### config.mk
export PLATFORM = ihp-sg13g2
export DESIGN_NAME = full_st1_phase_sequencer
export DESIGN_NICKNAME = d
export VERILOG_FILES = /design/src/rtl/full_st1_phase_sequencer.sv
export SDC_FILE = /design/constraint.sdc
export NUM_CORES = 1
export LEC_CHECK = 0
export ABC_CLOCK_PERIOD_IN_PS = 1500
export BUFFER_PORTS_ARGS = -buffer_cell sg13g2_buf_2
export CAP_MARGIN = 20
export CORE_MARGIN = 20
export CORE_UTILIZATION = 55
export DETAILED_ROUTE_END_ITERATION = 8
export HOLD_SLACK_MARGIN = 0.02
export PLACE_DENSITY_LB_ADDON = 0.25
export SLEW_MARGIN = 10
export SYNTH_ARGS = -nofsm -noshare
export SYNTH_HDL_FRONTEND = slang
export SYNTH_SLANG_ARGS = --single-unit
### constraint.sdc
create_clock -name clk -period 1.5 [get_ports clk]
set_input_delay 0.3 -clock clk [delete_from_list [all_inputs] [get_ports clk]]
set_output_delay 0.3 -clock clk [all_outputs]
set_load 0.02 [all_outputs]
### src/rtl/full_st1_phase_sequencer.sv
// Training-step phase sequencer for one stage-1 data-FIFO controller: FWD, ERR_FIRST, ERR, DRAIN.
// Optional status outputs (step counter, protocol-error flag) are enabled with FULL_ST1_SEQ_STATUS_EN.
module full_st1_phase_sequencer #(
    parameter int DEPTH_W      = 3,
    parameter int LEN_W        = 4,
    parameter int CNT_W        = 4,
    parameter int DRAIN_CYCLES = 18
) (
    input  logic               clk,
    input  logic               reset,
    input  logic               cfg_wr,
    input  logic [DEPTH_W-1:0] cfg_depth,
    input  logic [LEN_W-1:0]   cfg_length,
    input  logic [CNT_W-1:0]   cfg_fwd_states,
    input  logic [CNT_W-1:0]   cfg_err_states,
    input  logic               start,
    input  logic               stop,
    input  logic               read_finish,
    input  logic               err_finish_i,
    output logic [DEPTH_W-1:0] load_depth,
    output logic [LEN_W-1:0]   load_length,
    output logic               error_update_mode,
    output logic               error_update_latch,
    output logic               error_update_first,
    output logic               error_tap_update_out,
    output logic               error_finish_tap,
    output logic               busy,
    output logic [2:0]         phase,
    output logic               done
`ifdef FULL_ST1_SEQ_STATUS_EN
    ,
    output logic [15:0]        status_steps,
    output logic               status_proto_err
`endif
);

    localparam int DRAIN_W = $clog2(DRAIN_CYCLES + 1);
    localparam logic [DRAIN_W-1:0] DRAIN_LOAD = DRAIN_W'(DRAIN_CYCLES - 1);

    typedef enum logic [2:0] {
        IDLE      = 3'd0,
        FWD       = 3'd1,
        ERR_FIRST = 3'd2,
        ERR       = 3'd3,
        DRAIN     = 3'd4
    } state_t;

    state_t             state, state_next;
    logic [CNT_W-1:0]   cnt, cnt_next, cnt_inc;
    logic [DRAIN_W-1:0] drain_cnt, drain_next;
    logic               done_next;
    logic [CNT_W-1:0]   fwd_states, err_states;
    logic [CNT_W-1:0]   fwd_last, err_last;
    logic               err_phase;

    assign cnt_inc   = (cnt == '1) ? cnt : cnt + CNT_W'(1);
    assign fwd_last  = (fwd_states == '0) ? '0 : fwd_states - CNT_W'(1);
    assign err_last  = err_states - CNT_W'(1);
    assign err_phase = (state == ERR_FIRST) || (state == ERR);

    assign phase                = state;
    assign busy                 = (state != IDLE);
    assign error_update_mode    = err_phase;
    assign error_update_latch   = err_phase;
    assign error_update_first   = (state == ERR_FIRST);
    assign error_tap_update_out = err_phase && (cnt != err_last);

    always_ff @(posedge clk or negedge reset) begin
        if (!reset) begin
            state            <= IDLE;
            cnt              <= '0;
            drain_cnt        <= '0;
            done             <= 1'b0;
            error_finish_tap <= 1'b0;
            load_depth       <= '0;
            load_length      <= '0;
            fwd_states       <= '0;
            err_states       <= '0;
        end else begin
            state            <= state_next;
            cnt              <= cnt_next;
            drain_cnt        <= drain_next;
            done             <= done_next;
            error_finish_tap <= err_finish_i && err_phase;
            if (cfg_wr && state == IDLE) begin
                load_depth  <= cfg_depth;
                load_length <= cfg_length;
                fwd_states  <= cfg_fwd_states;
                err_states  <= cfg_err_states;
            end
        end
    end

    // Next-state logic; stop outranks a coincident read_finish in every active phase.
    // ERR is entered with cnt = 1 because the ERR_FIRST state already was error state 0.
    always_comb begin
        state_next = state;
        cnt_next   = cnt;
        drain_next = drain_cnt;
        done_next  = 1'b0;
        case (state)
            IDLE: begin
                if (start) begin
                    state_next = FWD;
                    cnt_next   = '0;
                end
            end
            FWD: begin
                if (stop) begin
                    state_next = DRAIN;
                    cnt_next   = '0;
                    drain_next = DRAIN_LOAD;
                end else if (read_finish) begin
                    if (cnt == fwd_last) begin
                        cnt_next = '0;
                        if (err_states != '0) begin
                            state_next = ERR_FIRST;
                        end else begin
                            state_next = DRAIN;
                            drain_next = DRAIN_LOAD;
                        end
                    end else begin
                        cnt_next = cnt_inc;
                    end
                end
            end
            ERR_FIRST: begin
                if (stop) begin
                    state_next = DRAIN;
                    cnt_next   = '0;
                    drain_next = DRAIN_LOAD;
                end else if (read_finish) begin
                    if (err_states > CNT_W'(1)) begin
                        state_next = ERR;
                        cnt_next   = CNT_W'(1);
                    end else begin
                        state_next = DRAIN;
                        cnt_next   = '0;
                        drain_next = DRAIN_LOAD;
                    end
                end
            end
            ERR: begin
                if (stop || (read_finish && cnt == err_last)) begin
                    state_next = DRAIN;
                    cnt_next   = '0;
                    drain_next = DRAIN_LOAD;
                end else if (read_finish) begin
                    cnt_next = cnt_inc;
                end
            end
            DRAIN: begin
                if (drain_cnt == '0) begin
                    state_next = IDLE;
                    done_next  = 1'b1;
                end else begin
                    drain_next = drain_cnt - DRAIN_W'(1);
                end
            end
            default: begin
                state_next = IDLE;
                cnt_next   = '0;
                drain_next = '0;
            end
        endcase
    end

`ifdef FULL_ST1_SEQ_STATUS_EN
    // Completed-step counter wraps freely; protocol error is sticky until reset.
    always_ff @(posedge clk or negedge reset) begin
        if (!reset) begin
            status_steps     <= '0;
            status_proto_err <= 1'b0;
        end else begin
            if (done_next) status_steps <= status_steps + 16'd1;
            if (state == IDLE && (read_finish || err_finish_i)) status_proto_err <= 1'b1;
        end
    end
`endif

endmodule

==> results of run 1 <==
## per-stage QoR
stage	std cells	area (um2)
6_report	242	3600
5_1_grt	242	3600
4_1_cts	242	3570
3_5_place_dp	229	3420
3_3_place_gp	229	3420
2_1_floorplan	185	3070
## synth_stat cells
master	instances
xnor2_1	3
and4_1	1
and3_1	1
a21o_1	9
nand3_1	6
o21ai_1	18
or3_1	2
nor3_1	4
buf_4	1
nand2b_1	3
buf_1	4
nand3b_1	6
nand2_1	12
or2_1	2
nor2b_1	6
and2_1	6
dfrbpq_1	29
a21oi_1	10
nor2_1	16
a221oi_1	3
or2_2	1
buf_8	2
a22oi_1	5
xor2_1	1
inv_1	11
nor4_1	4
mux2_1	19
## final timing paths
path,start,to,slack (ns)
worst max-delay path,err_states[0],error_tap_update_out,0.02
worst min-delay path,err_finish_i,error_finish_tap,0.24
worst max register to register,err_states[0],drain_cnt[4],0.09
worst min register to register,load_depth[1],load_depth[1],0.32
max in group asynchronous,reset,cnt[2],0.88
min in group asynchronous,reset,load_length[0],0.32
## timing repair
item | CTS | global route
endpoints found under the hold margin | 0 | 0
setup endpoints to repair | 1 | 12
gates resized for setup | 0 | 7
pin swaps | 1 | 1
gates cloned | 0 | 0
setup buffers | 1 | 0
## per-layer routing
layer / vias to the layer above / track usage / part of all wire
Metal4: 0 / 0.00150 / 0.060
Metal3: 61 / 0.113 / 0.48
Metal2: 678 / 0.164 / 0.46
Metal1: 789 / - / -
Metal5: - / 0 / 0
## logic make-up (layout without fill, tap and decap cells)
| family | after synthesis | in the layout |
|---|---|---|
| buffers and inverters | 18 | 75 |
| flip-flops | 29 | 29 |
| AND/OR/NAND/NOR | 70 | 70 |
| XOR/XNOR | 4 | 4 |
| multiplexers | 19 | 19 |
| AO/OA/AOI/OAI | 45 | 45 |
## final cells by class
cell class	instances	area, um2
Timing Repair Buffer	52	455
Clock buffer	9	131
Fill cell	253	1740
Multi-Input combinational cell	138	1520
Clock inverter	3	16.3
Inverter	11	59.9
Sequential cell	29	1420
## where the power goes
group / total, mW / internal (mW) / switching [mW]
registers: 1.75 / 1.52 / 0.229
clock network: 0.411 / 0.225 / 0.186
logic: 1.45 / 0.694 / 0.752
## state kept, by name, indices dropped and copies added (netlist names)
name	count
load_depth	3
done	1
err_states	4
error_finish_tap	1
cnt	4
phase	3
drain_cnt	5
load_length	4
fwd_states	4
## worst max-delay path: cells and delay by family, from the launching register on
kind / cells / cell delay [ns]
buffers and inverters: 2 / 0.16
AND/OR/NAND/NOR: 3 / 0.39
AO/OA/AOI/OAI: 1 / 0.13
flip-flops: 1 / 0.28
==> metrics list, run 1 <==
- After detailed routing, the Metal4 layer carries between 300 and 400 um of wire.
- Crit-path cells: inv_1 -> nor4_1 -> a221oi_1 -> nor2_1 -> nor2_2 -> buf_2
- Final setup violation count: 0
- Core Area: about 5300 um2
- The synthesized design contains 29 register bits.
- Clock latency on the worst-skew pair: roughly 0.21 ns
* Final global-route overflow total: 0
- Of the total synthesized cell area, the portion taken by XOR and XNOR cells is 0.0189.
- Number of max-capacitance violations reported: 0
- The worst setup path is launched from a register.
- The tightest hold path in the finished design has a slack of between 0.2 and 0.25 ns.
* Worst endpoint data arrival time: between 1 and 1.5 ns
- Wire length on Metal3: roughly 3000 um
* Well Taps: 0
- Number of top-level design ports: 39
- Most common cell after layout, fill and taps aside: buf_2
* Measured slew at the worst slew-check pin: approximately 0.31 ns
- STA puts the critical path data required time at about 1.2 ns.
- Fraction of layout cells with a size suffix above 1: 0.223
- The net count of the finished layout is about 260.
- A synthesized cell averages 16.6 um2.
- Multiplexer fraction of the synthesized cell area: 0.112
- Post-synthesis cell area: slightly above 3000 um2
- IR analysis of the VDD net gives a maximum drop of between 7 and 8 mV.
- For this run, the number of Yosys warnings is 1.
- Counting instances, the worst hold path has a depth of 2.
- TritonCTS built the clock tree.
* Number of antenna violations at the first check in global routing: 0
- Worst Setup Path Type: register to primary output
- Leading cell types in the layout, fill and taps excluded: buf_2, dfrbpq_1, mux2_1, o21ai_1, nor2_1
* Signed area change from the synthesized netlist to the final layout: 17.2%
- Fraction of the cycle the final worst path needs: 0.987
* Via count of the first global-routing pass: 1569
* Classification of the worst-slack hold path: primary input to register
- After detailed routing, the number of vias per cell comes to 6.31.
- In this run the worst path has a maximum fanout of 8.
* Wire length of the first global-routing pass: around 9600 um
- Once detail routing completed, the nets flagged for antenna violations numbered 0.
- Worst reg-to-reg path cell count: 7
- The final hold violation count came to 0.
- Relative slew margins: 0.875
- Share of the synthesized area in compound gates (AO/OA/AOI/OAI): 0.152
- Area fraction of the dominant cell type after synthesis: 0.463
* RD Place Congestion: about 0.55
- Synthesized net count: approximately 210
- Dividing the detail-routed wire length by the instance count gives approximately 25 um.
* Overall routed net length: between 6000 and 7000 um
- Clock root buffer: buf_4
- The initial utilization of the core area, before any placement, comes to 0.575.
- The repair_antennas step left the layout with diodes totalling 0.
- Largest incremental delay on the critical path: about 0.28 ns
* Crit. End Element: primary output
* Status: finished clean
* Number of detailed-routing iterations run before antenna repair: 4
* Post-cts hold buffer count: 0
- Number of sinks driven by the clock tree: 29
- Ranked by total cell area, the synthesized netlist is headed by dfrbpq_1, mux2_1, o21ai_1, nor2_1, a21o_1.
- Max Transition Viols Final: 0
* Final critical delay including setup and external delays: between 1 and 1.5 ns
- WL Metal2: ~2800 um
- Final routed DRC violation total: 0
- In this run the static leakage power is ~130 nW.
- Die Area: 13200 um2
* Register area share after synthesis: 0.463
- Max-fanout violation count: 0
* CTS buffer count: 9
* Level count of the clock H-tree: 3
- Synthesis produced a netlist whose cell count is around 190.
- Across the routed clock network, the largest skew measured is roughly 0.005 ns.
- Final HPWL DP: 4790 um
- For this run, the share of the core covered by cells in the final layout is 0.674.
* Starting DRC count in detailed routing: 103
* Post-route setup slack: slightly above 0.02 ns
* IO Port Bufs: 38
* PwrDens: around 1000 nW/um2
* Power, Total: around 3.6 mW
- In this run the horizontal extent of the chip is ~110 um.
* Setup TNS: 0 ns
* Pin count of the biggest net entering global routing: 9
- Maximum frequency from static timing analysis: about 680 MHz
- After synthesis, the largest family of logic cells by area is simple AND/OR/NAND/NOR gates.
- dfrbpq_1 takes more of the synthesized area than any other cell.
- Timing analysis after detailed placement gives a worst setup slack of 0.113 ns.
- In this run the deepest clock path goes through 2 buffers.
- Detailed routing inserted a total of ~1500 vias.
- Clock-pin slew was measured on the worst setup and hold paths at ~0.040 ns.
* Vertical die dimension: around 110 um
* CP max stage cell: dfrbpq_1
- Std-Cell Rows: 19
- In the global route stage, overall resource usage came out at 0.0682.
- In this run, distinct cell masters in the synthesized netlist total 27.
- Simple-gate share of the synthesized area: 0.206
Note: power is estimated with default switching activity, not from simulation.
==> run 2, diff against run 1 <==
--- a/config.mk
+++ b/config.mk
@@ -5,6 +5,7 @@
 export SDC_FILE = /design/constraint.sdc
 export NUM_CORES = 1
 export LEC_CHECK = 0
+export ABC_AREA = 1
 export ABC_CLOCK_PERIOD_IN_PS = 1500
 export BUFFER_PORTS_ARGS = -buffer_cell sg13g2_buf_2
 export CAP_MARGIN = 20
==> run 2 against run 1 <==
Sequential share of layout area is 0.86 points higher. Combinational power is 9% lower. Highest routed layer unchanged. Largest cell class is now registers. Synthesized cell count increased by 11%. Synthesized area is 1.9% lower. Sequential power is 5% lower. Clock power rose by 3%. Maximum frequency rose by 10%. Largest power group unchanged.
==> metrics list, run 2 <==
- Counting along the longest clock path gives a buffer depth of 2.
- Final setup violation count: 0
- Post-synthesis cell type count: 25
* Maximum frequency from static timing analysis: roughly 740 MHz
- The floorplan step defined a die boundary enclosing ~13000 um2.
- Synth top cells by count: nand2_1, dfrbpq_1, inv_1
* Avg Inst Size Synth: 14.6 um2
* Top cells by area in the synthesized netlist: dfrbpq_1, nand2_1, mux2_1, nand3_1, o21ai_1
- Counting the buffers created by CTS gives 9.
- Metal2 capacity usage during global routing: 0.176
- Pin count of the biggest net entering global routing: 9
* Worst-path clk slew: around 0.04 ns
- Peak-usage layer in the global routing report: Metal2
- The flow ran to the end, and the final reports show no timing, DRC or antenna violations.
- Number of top-level design ports: 39
* Post-route worst hold slack: between 0.2 and 0.25 ns
- Summed over all layers, the routed wires come to 5560 um.
- After detailed routing, the number of remaining DRC violations is 0.
- The final count of pins violating max slew came to 0.
* Metal4 Use GR: 0
* Fraction of layout cells with a size suffix above 1: 0.258
- The H-tree was split into 3 levels.
- Worst endpoint data arrival time: approximately 1.0 ns
* Most common cell after layout, fill and taps aside: nand2_1
- Among all flip-flop cells after synthesis, the most frequent one is dfrbpq_1.
* Lkg Pwr: approximately 110 nW
- Number of max-capacitance violations reported: 0
- The cell sitting at the root of the clock tree is a buf_4.
- Total of fill cells in the finished design: roughly 240
- The flow inserted 0 tap cells.
- Clock latency on the worst-skew pair, taken at its later pin, is 0.22 ns.
* Maximum net fanout on the critical path: 4
- Register area share after synthesis: 0.472
- Number of warning messages in the yosys log: 1
* Final HPWL DP: 4360 um
* Biggest area consumer among synthesized cells: dfrbpq_1
- Post-placement cell area: between 3000 and 4000 um2
* Post-route cell area: 3520 um2
- Fraction of the cycle the final worst path needs: 0.896
- Core Area: 5000 um2
- Signed area change from the synthesized netlist to the final layout: 16.7%
* Cell with the most instances after synthesis: nand2_1
- Largest clock skew in the final design: approximately 0.0053 ns
- Required arrival time at the worst endpoint: 1.20 ns
* Via density per instance: approximately 5.6
- The detail route stage leaves a number of antenna-violating nets equal to 0.
* Classification of the worst-slack hold path: primary input to register
* Leading cell types in the layout, fill and taps excluded: nand2_1, buf_2, dfrbpq_1, inv_1, nand3_1
- Number of antenna violations at the first check in global routing: 0
- After detailed routing, the average wire length per cell comes to between 20 and 25 um.
* Metal3 usage in global routing: 0.0957
* Max-fanout violation count: 0
* Worst Setup Path Type: register to primary output
* Critical Path Source Type: register
* Setup TNS: 0 ns
- Setup repair after global routing left no endpoint under its margin.
* RD Place Congestion: between 0.5 and 0.6
* Relative slew margins: 0.887
* Measured slew at the worst slew-check pin: 0.283 ns
- The via count of the first global-routing pass was between 1500 and 2000.
- Antenna diodes: 0
* Initial core utilization: 0.603
- The floorplan step set the die width to 114 um.
- Summing all multi-input logic gate instances after layout gives around 1400 um2.
- After technology mapping, the gate count stands at 206.
* Power, Total: 3.41 mW
* Post-synthesis register bit count: 29
* Number of flip-flops in the largest register: 5
- Hold Violations, Final: 0
- Across all layers, the routed design uses roughly 1500 vias.
* Synthesized net count: approximately 230
- Register name with the most flops: drain_cnt
- Final global-route overflow total: 0
- Worst VDD drop: 8.65 mV
* Std-Cell Rows: 18
- Final critical delay including setup and external delays: between 1 and 1.5 ns
* IO Port Bufs: 38
- Clock tree from TritonCTS: done
* Vertical die dimension: about 110 um
* Starting DRC count in detailed routing: roughly 80
- PwrDens: just under 1000 nW/um2
* Global routing usage summed across all routing layers: 0.0653
* Nets: 281
- Wire length of the first global-routing pass: 9110 um
- Number of sinks driven by the clock tree: 29
* Crit. End Element: primary output
* Number of detailed-routing iterations run before antenna repair: 4
* Post-synthesis cell area: between 3000 and 4000 um2
* Seq. cell area: 1420 um2
* Area fraction of the dominant cell type after synthesis: 0.472
[run 2: changes by cell type in the layout (fill, tap and decap cells not counted), moves of 8 or more]
| cell | change |
|---|---|
| nand3_1 | +13 |
| inv_1 | +11 |
| nand2_1 | +36 |
| a21o_1 | -8 |
| mux2_1 | -9 |
| nand2_2 | +8 |
[run 2: final timing paths]
kind                                from                   end  slack, ns  depth (start not counted)
max reg2reg                err_states[1]              phase[1]       0.17                         13
max in group asynchronous          reset        load_length[3]       0.91                          2
min in group asynchronous          reset                cnt[1]       0.30                          1
min                         err_finish_i      error_finish_tap       0.23                          2
min reg2reg                 drain_cnt[3]          drain_cnt[3]       0.30                          2
max                        err_states[1]  error_tap_update_out       0.16                          8
[run 2: logic make-up after synthesis]
kind of cell,Yosys count,share of synthesized area
mux,10,0.0602
flops,29,0.472
xor+xnor,6,0.0289
simple gates,107,0.295
buf+inv,28,0.0602
compound gates,26,0.0843
[run 2: critical path: stages (launching register included)]
cell,delay [ns]
dfrbpq_1,0.21
nor2_2,0.08
nand2_1,0.08
nand2_1,0.07
nand2_1,0.06
nand2_1,0.05
nand2_1,0.08
a21oi_1,0.08
buf_2,0.11
[run 2: metal layers]
layer / routed length [um] / part of all wire
Metal2: 3190 / 0.57
Metal4: 105 / 0.019
Metal3: 2270 / 0.41
Metal5: 0 / 0
[run 2: final cells by class]
class | instances | share of cell area
flip-flops and latches | 29 | 0.404
multi-input cells | 149 | 0.401
repair buffers | 46 | 0.115
inverters | 24 | 0.0382
clock buffers | 9 | 0.0372
clock inverters | 3 | 0.00464
[run 2: report_power, final]
group	switching (mW)	total (mW)	internal (mW)
Clock	0.198	0.423	0.225
Combinational	0.776	1.32	0.548
Sequential	0.168	1.67	1.50
[run 2: repair_timing]
item,in CTS,in global routing
setup endpoints to repair,0,2
hold endpoints to repair,0,0
resized for setup,0,1
setup buffers,0,0
hold buffers,0,0
[run 2: per-stage QoR]
stage,cells,utilization,worst slack [ns]
3_5_place_dp,248,0.674,0.164
6_report,260,0.704,0.155
4_1_cts,260,0.703,0.135
2_1_floorplan,206,-,0.291
3_3_place_gp,248,0.674,0.212
5_1_grt,260,0.704,0.0376
